File: src/rtl/cla_pkg.sv
// -----------------------------------------------------------------------------
// cla_pkg
// Shared definitions for the 4-bit carry-lookahead adder slice.
//   CLA_WIDTH  : operand width, fixed at 4
//   cla_word_t : one operand word
// -----------------------------------------------------------------------------
package cla_pkg;

    localparam int CLA_WIDTH = 4;

    typedef logic [CLA_WIDTH-1:0] cla_word_t;

endpackage : cla_pkg

File: src/rtl/cla_logic_4.sv
// -----------------------------------------------------------------------------
// cla_logic_4
// Purely combinational 4-bit carry-lookahead core. Every carry is written in
// flattened sum-of-products form, so no carry depends on another carry.
// Ports:
//   a, b     in  4  operands
//   carryin  in  1  carry into bit 0
//   sum      out 4  sum bits
//   c4       out 1  carry out of bit 3
//   c3       out 1  carry into bit 3 (used for signed overflow)
//   group_p  out 1  group propagate
//   group_g  out 1  group generate, independent of carryin
// -----------------------------------------------------------------------------
module cla_logic_4
    import cla_pkg::*;
(
    input  logic [CLA_WIDTH-1:0] a,
    input  logic [CLA_WIDTH-1:0] b,
    input  logic                 carryin,
    output logic [CLA_WIDTH-1:0] sum,
    output logic                 c4,
    output logic                 c3,
    output logic                 group_p,
    output logic                 group_g
);

    cla_word_t p;
    cla_word_t g;
    cla_word_t c;

    // Per-bit propagate and generate terms.
    assign p = a ^ b;
    assign g = a & b;

    // Two-level lookahead: each carry is expanded all the way back to carryin.
    always_comb begin
        c[0] = carryin;
        c[1] = g[0] | (p[0] & carryin);
        c[2] = g[1] | (p[1] & g[0]) | (p[1] & p[0] & carryin);
        c[3] = g[2] | (p[2] & g[1]) | (p[2] & p[1] & g[0])
             | (p[2] & p[1] & p[0] & carryin);
    end

    assign c3 = c[3];

    // group_g deliberately omits carryin so a higher-level lookahead unit can
    // combine it with its own incoming carry.
    assign group_g = g[3] | (p[3] & g[2]) | (p[3] & p[2] & g[1])
                   | (p[3] & p[2] & p[1] & g[0]);
    assign group_p = &p;

    assign c4  = group_g | (group_p & carryin);
    assign sum = p ^ c;

endmodule : cla_logic_4

File: src/rtl/four_bit_cla_adder.sv
// -----------------------------------------------------------------------------
// four_bit_cla_adder
// Registered 4-bit carry-lookahead adder. Results appear one clock after an
// input qualified by in_valid; results hold while in_valid is low.
// Optional feature macro: FOUR_BIT_CLA_ADDER_OVERFLOW_EN adds a registered
// signed-overflow output.
// Ports:
//   clk        in  1  rising-edge clock
//   rst_n      in  1  asynchronous active-low reset
//   in_valid   in  1  qualifies a, b, carryin
//   a, b       in  4  operands
//   carryin    in  1  carry into bit 0
//   sum        out 4  registered sum
//   carryout   out 1  registered carry out
//   group_p    out 1  registered group propagate
//   group_g    out 1  registered group generate
//   overflow   out 1  registered signed overflow (macro only)
//   out_valid  out 1  one-cycle pulse per accepted input
// -----------------------------------------------------------------------------
module four_bit_cla_adder
    import cla_pkg::*;
(
    input  logic                 clk,
    input  logic                 rst_n,
    input  logic                 in_valid,
    input  logic [CLA_WIDTH-1:0] a,
    input  logic [CLA_WIDTH-1:0] b,
    input  logic                 carryin,
    output logic [CLA_WIDTH-1:0] sum,
    output logic                 carryout,
    output logic                 group_p,
    output logic                 group_g,
`ifdef FOUR_BIT_CLA_ADDER_OVERFLOW_EN
    output logic                 overflow,
`endif
    output logic                 out_valid
);

    cla_word_t sumComb;
    logic      c4Comb;
    logic      c3Comb;
    logic      groupPComb;
    logic      groupGComb;

    cla_word_t sum_q,      sum_d;
    logic      carryout_q, carryout_d;
    logic      group_p_q,  group_p_d;
    logic      group_g_q,  group_g_d;
    logic      valid_q,    valid_d;

    cla_logic_4 u_logic (
        .a       (a),
        .b       (b),
        .carryin (carryin),
        .sum     (sumComb),
        .c4      (c4Comb),
        .c3      (c3Comb),
        .group_p (groupPComb),
        .group_g (groupGComb)
    );

    // Next-state: load fresh results only when qualified, otherwise hold.
    always_comb begin
        sum_d      = sum_q;
        carryout_d = carryout_q;
        group_p_d  = group_p_q;
        group_g_d  = group_g_q;
        valid_d    = in_valid;
        if (in_valid) begin
            sum_d      = sumComb;
            carryout_d = c4Comb;
            group_p_d  = groupPComb;
            group_g_d  = groupGComb;
        end
    end

    always_ff @(posedge clk or negedge rst_n) begin
        if (!rst_n) begin
            sum_q      <= '0;
            carryout_q <= 1'b0;
            group_p_q  <= 1'b0;
            group_g_q  <= 1'b0;
            valid_q    <= 1'b0;
        end else begin
            sum_q      <= sum_d;
            carryout_q <= carryout_d;
            group_p_q  <= group_p_d;
            group_g_q  <= group_g_d;
            valid_q    <= valid_d;
        end
    end

    assign sum       = sum_q;
    assign carryout  = carryout_q;
    assign group_p   = group_p_q;
    assign group_g   = group_g_q;
    assign out_valid = valid_q;

`ifdef FOUR_BIT_CLA_ADDER_OVERFLOW_EN
    logic overflow_q, overflow_d;

    // Two's-complement overflow: carry into the sign bit differs from carry out.
    always_comb begin
        overflow_d = overflow_q;
        if (in_valid) begin
            overflow_d = c4Comb ^ c3Comb;
        end
    end

    always_ff @(posedge clk or negedge rst_n) begin
        if (!rst_n) begin
            overflow_q <= 1'b0;
        end else begin
            overflow_q <= overflow_d;
        end
    end

    assign overflow = overflow_q;
`else
    logic unusedC3;
    assign unusedC3 = c3Comb;
`endif

endmodule : four_bit_cla_adder

File: config.mk
export PLATFORM = asap7
export DESIGN_NAME = four_bit_cla_adder
export DESIGN_NICKNAME = d
export VERILOG_FILES = /design/src/rtl/cla_pkg.sv /design/src/rtl/cla_logic_4.sv /design/src/rtl/four_bit_cla_adder.sv
export SDC_FILE = /design/constraint.sdc
export NUM_CORES = 1
export LEC_CHECK = 0
export BUFFER_PORTS_ARGS = -buffer_cell BUFx2_ASAP7_75t_R
export CORE_MARGIN = 1
export CORE_UTILIZATION = 40
export CORNER = BC
export CTS_CLUSTER_DIAMETER = 5
export DETAILED_ROUTE_END_ITERATION = 10
export PLACE_DENSITY_LB_ADDON = 0.12
export SETUP_SLACK_MARGIN = 15.0
export SKIP_CTS_REPAIR_TIMING = 1
export SKIP_LAST_GASP = 1
export SLEW_MARGIN = 20
export SYNTH_ARGS = -nofsm -noshare
export SYNTH_HDL_FRONTEND = slang
export SYNTH_SLANG_ARGS = --single-unit
File: constraint.sdc
# times in ps, capacitances in fF
create_clock -name clk -period 175 [get_ports clk]
set_clock_uncertainty 5 [all_clocks]
set_input_delay 17.5 -clock clk [delete_from_list [all_inputs] [get_ports clk]]
set_output_delay 17.5 -clock clk [all_outputs]
set_load 1 [all_outputs]
==> results.cfg, run 1 <==
[global_route]
grt_max_degree = 12
grt_pass1_wl_um = 225
track_usage_pct = 4.36
grt_pass1_vias = 538
grt.overflow.total = 0

[routing]
dr_wl_m4_um = 9
m2_length_um = 55
dr.pass1.iters = 2
vias_per_cell = 4.92
wl_m3_um = 56
drc = 0
antenna_left = 0
vias = 566
drt-total-wl_um = 128
drtIter0Drc = 1
wl_per_cell_um = 1.11

[yosys]
synth_top_cell_by_area = DFFASRHQNx1
synthArstFlopShare_pct = 100
synthCells = 54
netlist.area_leader.share_pct = 39.6
ys.flop_type = DFFASRHQNx1
synth_area_per_cell_um2 = 0.142
synth_seq_cells = 8
yosysWarnings = 1
synth.cell_area_um2 = 7.65
seq_area_frac_synth_pct = 39.6
synth.distinct_cells = 19
ys_top_cells_by_area = DFFASRHQNx1, XOR2x2, INVx1, AO221x1, MAJx2

[pwr]
p_leak_uw = 0.00516
power.density_mw_per_mm2 = 17900
peakVddDrop_mv = 5.04

[finish]
seq_area_um2 = 3.03
diodes = 0
final_cell_mix = BUFx2, INVx1, DFFASRHQNx1, TIEHIx1, XOR2x2
multi_input_area_um2 = 3.91
final_common_cell = BUFx2
synthToLayoutAreaGrowth_pct = 37.3
finalNetCount = 100
finalNonFillerCells = 115
drive_gt1_share_pct = 48.2
fill_cells = 105

[critical_path]
required_ps = 153
max_stage_delay_ps = 45
path_delay_family = flip-flops
critPathCaptureType = output pin
cp_cell_sequence = INVx1 -> BUFx2
arrival_ps = 95
criticalPathCategory = reg2out
critPathMaxFanout = 2
start_kind = register
worst_r2r_startpoint = sum[3]
crit_start = sum[1]
path_buf_inv = 2
cp_slowest_cell = DFFASRHQNx1

[timing]
worstMarginPinSlew_ps = 30.9
fmax_mhz = 8540
drv_slew = 0
finalCritPeriodShare_pct = 66.9
final_hold_viol_count = 0
finalSetupViolations = 0
relSlewSlack_pct = 90.3
final.setup.tns_ps = 0
fin_ws_ps = 57.9
period_minus_slack_ps = 117
rsz0062_at_grt = no

[placement]
port-buffer-count = 19
place.detailed.hpwl_um = 108
dp_slack_ps = 35.3
place_inst = 109
place_congestion = 0.485

[clocking]
clock-sinks = 8
clock_latency_ps = 27
clockRootBuffer = BUFx2
ctsHtreeMaxLevel = 1
cts_tree = done
cts_made_buffers = 3
clkTransAtPathRegs_ps = 11
max-clock-path-buffers = 2

[floorplan]
ios = 20
dieArea_um2 = 40.6
rows = 15
initial_core_util_pct = 43.7
die_x_um = 6.37
coreArea_um2 = 17.5
fp.dieH_um = 6.37

[run]
drv_cap = 0

[hold_path]
min_path_type = in2async

[status]
run_status = finished clean
==> cell usage after synthesis, types with 2 or more instances <==
library cell / n
MAJx2: 3
DFFASRHQNx1: 8
AO221x1: 3
INVx1: 12
OA211x2: 3
NOR2x1: 2
AND2x2: 2
AO21x1: 3
XOR2x2: 6
AND3x1: 2
OR4x1: 2
==> final timing paths <==
check                             to  slack, ps  cells past startpoint
setup / recovery              sum[1]         58                      2
hold / removal                sum[3]          5                      3
setup reg to reg              sum[3]         73                      3
hold reg to reg              group_p         41                      2
max in group asynchronous   carryout        149                      3
min in group clk           out_valid          6                      2
==> state kept, by name, summed over array words and instances, names as in the netlist <==
signal     flops
group_p        1
group_g        1
sum            4
carryout       1
out_valid      1
==> per-layer routing <==
metal  global-route usage, %  vias up  part of all wire [%]
M2                      9.71      298                    43
M7                         0        -                     0
M6                         0        0                     0
M5                      2.61        0                   4.7
M1                         -      235                     -
M4                      2.04        7                   7.0
M3                      7.37       26                    44
==> report_power, final <==
| group | leakage [µW] | switching (µW) | internal [µW] |
|---|---|---|---|
| Combinational | 0.00412 | 31.5 | 40.9 |
| Clock | 0.000130 | 22.0 | 22.9 |
| Sequential | 0.000918 | 4.12 | 67.1 |
| Total | 0.00516 | 57.6 | 131 |
==> stage by stage <==
step                util, %  hold WS [ps]  area, µm²  total power [µW]
detailed placement     57.6          17.7       10.1               144
finish                 60.1          4.51       10.5               189
global route           60.1          4.66       10.5               196
global placement       57.6          17.6       10.1               144
floorplan                 -         -4.40       7.96               121
CTS                    58.8         -17.9       10.3               188
==> tightest hold or removal path, delay by kind of cell <==
family / cells / cell delay (ps)
buffers and inverters: 3 / 41
==> layout make-up <==
| cell class | instances | area share, % |
|---|---|---|
| Multi-Input combinational cell | 32 | 37.2 |
| Clock buffer | 3 | 2.08 |
| Inverter | 12 | 4.99 |
| Sequential cell | 8 | 28.8 |
| Tap cell | 30 | 8.32 |
| Timing Repair Buffer | 22 | 15.3 |
| Tie cell | 8 | 3.33 |
==> cell families after synthesis <==
logic type,Yosys count,share of synthesized area [%]
AOI/OAI and AO/OA,13,19.8
buffers and inverters,13,8.76
and+or+nand+nor,9,10.9
DFF,8,39.6
xor gates and xnor gates,6,12.6
adders and majority gates,4,7.81
other,1,0.571
No activity file was read; power rests on OpenSTA's default activity.
==> run 2: changes to the inputs <==
Settings changed: ABC_AREA set to 1.
Clock period 175 ps to 110 ps, I/O delays scaled along.
==> run 2 against run 1 <==
  * Clock-buffer cell count stayed put
  * Global-route usage up 0.29 points
  * Area after synthesis grew 16%
  * First-iteration DRC count rose to 10 times the previous value
  * Largest cell class unchanged
  * Via count increased by 14%
  * Routed wire length up 14%
  * Clock power is 63% higher
  * Core utilization is 5.5 points higher
  * Register-to-register slack worse by 63 ps
  * Critical path depth unchanged
  * Sequential power rose by 60%
==> results.cfg, run 2 <==
[timing]
fin_ws_ps = 0.325
worstMarginPinSlew_ps = 43.6
fmax_mhz = 9120
drv_slew = 0
finalCritPeriodShare_pct = 99.7
rsz0062_at_grt = yes
finalSetupViolations = 0
holdWs_ps = 5.85
relSlewSlack_pct = 86.4
final.setup.tns_ps = 0
period_minus_slack_ps = 110
final_hold_viol_count = 0

[pwr]
p_leak_uw = 0.00794
total_power_uw = 368
power.density_mw_per_mm2 = 26300
peakVddDrop_mv = 7.39

[yosys]
synthCells = 68
synth_area_per_cell_um2 = 0.131
synth_top_cell_by_area = DFFASRHQNx1
ys.flop_type = DFFASRHQNx1
synth.distinct_cells = 21
ys_top_cells_by_area = DFFASRHQNx1, NAND2x1, NOR2x1, INVx1, XOR2x2
synth_most_common_cell = INVx1
netlist.area_leader.share_pct = 34.0
synthArstFlopShare_pct = 100
synth_seq_cells = 8
netlist_top_cells_count = INVx1, NAND2x1, DFFASRHQNx1, NOR2x1
seq_area_frac_synth_pct = 34.0
yosysWarnings = 1
synth.cell_area_um2 = 8.91

[global_route]
grt_max_degree = 9
grt_pass1_vias = 691
grt_pass1_wl_um = 259
track_usage_pct = 4.65
grt.overflow.total = 0

[finish]
fill_cells = 132
fin_area_um2 = 14.0
finalNetCount = 130
drive_gt1_share_pct = 47.8
diodes = 0
final_common_cell = BUFx3
final_cell_mix = BUFx3, INVx1, BUFx2
largest_register_ffs = 4
synthToLayoutAreaGrowth_pct = 57.0

[status]
run_status = finished clean

[routing]
drtIter0Drc = 10
antenna_left = 0
drc = 0
wl_per_cell_um = 0.980
vias = 647
vias_per_cell = 4.34
drt-total-wl_um = 146
dr.pass1.iters = 2

[critical_path]
ff2ff_setup_slack_ps = 10
required_ps = 94
path_delay_family = flip-flops
path_buf_inv = 2
cp_slowest_cell = DFFASRHQNx1
cp_cell_sequence = INVx1 -> BUFx3
critPathMaxFanout = 2
arrival_ps = 94
critPathCaptureType = output pin
max_stage_delay_ps = 44
criticalPathCategory = reg2out
start_kind = register

[floorplan]
fp.dieH_um = 6.72
coreArea_um2 = 21.3
rows = 17
initial_core_util_pct = 41.8
dieArea_um2 = 45.1
die_x_um = 6.72
ios = 20

[clocking]
clock-sinks = 8
cts_tree = done
clockRootBuffer = BUFx2
clkTransAtPathRegs_ps = 11
clock_latency_ps = 27
cts_made_buffers = 3
ctsHtreeMaxLevel = 1
max-clock-path-buffers = 2

[placement]
port-buffer-count = 19
dp_slack_ps = -22.3
place.detailed.hpwl_um = 125
postPlaceCellArea_um2 = 12.3
place_congestion = 0.480

[hold_path]
min_path_type = in2reg

[run]
drv_cap = 0
[run 2: area by class of cell]
cell class / instances / area (µm²) / share of cell area, %
clock buffer: 3 / 0.219 / 1.56
tie: 8 / 0.350 / 2.50
multi-input combinational: 43 / 5.31 / 38.0
timing repair buffer: 38 / 3.41 / 24.4
inverter: 15 / 0.671 / 4.80
tap: 34 / 0.991 / 7.09
sequential: 8 / 3.03 / 21.7
[run 2: power breakdown]
group / total (µW) / leakage (µW) / internal (µW) / switching, µW
clock network: 73.1 / 0.000130 / 36.5 / 36.6
logic: 181 / 0.00689 / 101 / 80.6
registers: 114 / 0.000921 / 107 / 6.78
[run 2: stage by stage]
stage                     instances  util, %
after detailed placement        135     57.8
final                           149     65.6
after floorplan                  75        -
after global placement          135     57.8
after CTS                       138     58.8
after global routing            149     65.6
[run 2: cell families after synthesis]
| family | count (synthesis) | share of synthesized area (%) |
|---|---|---|
| XOR/XNOR | 6 | 11.1 |
| AO/OA/AOI/OAI | 11 | 13.1 |
| flip-flops | 8 | 34.0 |
| buffers and inverters | 16 | 8.51 |
| other | 1 | 0.491 |
| adder cells (fa/ha/maj) | 2 | 3.76 |
| AND/OR/NAND/NOR | 24 | 29.0 |
[run 2: path summary, 6_finish.rpt]
kind,startpoint,endpoint,depth (start not counted)
max,sum[0],sum[0],2
min,in_valid,sum[2],3
max reg2reg,carryout,carryout,4
min reg2reg,group_g,group_g,2
max in group asynchronous,rst_n,sum[0],4
min in group asynchronous,rst_n,sum[3],4
[run 2: metal layers]
metal	GRT usage (%)	routed length, µm	up-vias
M2	7.95	47	325
M5	3.78	12	0
M4	1.65	13	14
M3	9.52	73	27
M1	-	-	281
M7	0	0	-
M6	0	0	0
[run 2: tightest hold or removal path, delay by kind of cell]
kind	cells	cell delay (ps)
AO/OA/AOI/OAI	1	10
buffers and inverters	2	29
==> run 3: changes to the inputs <==
Settings changed: ABC_AREA 1 to not set.
==> run 3 against run 2 <==
  * Critical path depth is the same
  * Sequential cell count unchanged
  * Via count shrank 4.0%
  * First-iteration DRC count is 60% lower
  * Critical endpoint is now sum[1]
  * Largest cell class unchanged
  * Highest routed layer unchanged
==> results.cfg, run 3 (synthesized netlist as in run 1, its figures left out) <==
[hold_path]
min_path_type = in2async

[placement]
dp_slack_ps = -19.1
port-buffer-count = 19
place.detailed.hpwl_um = 118
place_congestion = 0.486

[timing]
final_hold_viol_count = 0
finalSetupViolations = 0
fmax_mhz = 9310
drv_slew = 0
worstMarginPinSlew_ps = 29.0
period_minus_slack_ps = 107
rsz0062_at_grt = yes
fin_ws_ps = 2.54
finalCritPeriodShare_pct = 97.7
relSlewSlack_pct = 90.9

[floorplan]
rows = 15
fp.dieH_um = 6.37
die_x_um = 6.37
dieArea_um2 = 40.6
initial_core_util_pct = 43.7
coreArea_um2 = 17.5
ios = 20

[clocking]
cts_tree = done
clockRootBuffer = BUFx2
ctsHtreeMaxLevel = 1
clock-sinks = 8
clkTransAtPathRegs_ps = 11
max-clock-path-buffers = 2
clock_latency_ps = 27
cts_made_buffers = 3

[critical_path]
crit_start = sum[1]
rr_endpoint = sum[3]
arrival_ps = 91
required_ps = 94
start_kind = register
worst_r2r_startpoint = sum[3]
ff2ff_setup_slack_ps = 6
criticalPathCategory = reg2out
critPathCaptureType = output pin
ff2ff_path_depth = 3
critPathMaxFanout = 2

[finish]
synthToLayoutAreaGrowth_pct = 55.4
finalNetCount = 114
largest_register_ffs = 4
diodes = 0
drive_gt1_share_pct = 57.6
final_common_cell = BUFx3
final_cell_mix = BUFx3, BUFx2, INVx1

[global_route]
grt.overflow.total = 0
grt_pass1_vias = 593
track_usage_pct = 4.43
grt_pass1_wl_um = 228
grt_max_degree = 9

[routing]
drt-total-wl_um = 136
dr.pass1.iters = 2
antenna_left = 0
drc = 0
vias_per_cell = 4.81
vias = 621
drtIter0Drc = 4
wl_per_cell_um = 1.05

[pwr]
p_leak_uw = 0.00633
power.density_mw_per_mm2 = 28100
peakVddDrop_mv = 7.56
total_power_uw = 334

[run]
drv_cap = 0

[status]
run_status = finished clean
==> run 3: how the worst max path moves through the flow <==
stage               endpoint  slack (ps)  cells after the start
floorplan             sum[3]         0.7                      4
global placement      sum[3]         -18                      5
detailed placement    sum[3]         -19                      5
CTS                   sum[1]        -0.9                      2
global route          sum[1]          -1                      2
finish                sum[1]           3                      2
==> run 3: area by class of cell <==
cell class | count | area (µm²)
fill | 103 | 5.60
multi-input combinational | 32 | 3.91
sequential | 8 | 3.03
timing repair buffer | 36 | 2.96
tap | 30 | 0.875
inverter | 12 | 0.554
tie | 8 | 0.350
clock buffer | 3 | 0.219
==> run 3: worst max-delay path, cell delays in order, from the launching register on <==
cell         delay, ps
DFFASRHQNx1         43
INVx1                9
BUFx3               13
==> run 3: per-stage QoR <==
step | cells | cell area [µm²] | hold WS, ps | utilization, % | TNS, ps
2_1_floorplan | 61 | 7.99 | -10.9 | - | 0
5_1_grt | 129 | 11.9 | 8.61 | 68.0 | -3.51
4_1_cts | 120 | 11.0 | -24.6 | 63.0 | -1.57
3_5_place_dp | 117 | 10.8 | 11.0 | 61.8 | -85.3
6_report | 129 | 11.9 | 9.68 | 68.0 | 0
3_3_place_gp | 117 | 10.8 | 11.1 | 61.8 | -82.5
==> run 3: routing by layer <==
metal / track usage [%] / wire length (µm)
M7: 0 / 0
M6: 0 / 0
M5: 3.02 / 6
M4: 1.94 / 10
M3: 8.38 / 63
M2: 8.62 / 56
==> run 3: power by group <==
part | total, µW | internal, µW | switching, µW
Sequential | 113 | 107 | 5.92
Clock | 70.8 | 36.4 | 34.4
Combinational | 150 | 92.8 | 57.6
Total | 334 | 236 | 97.9
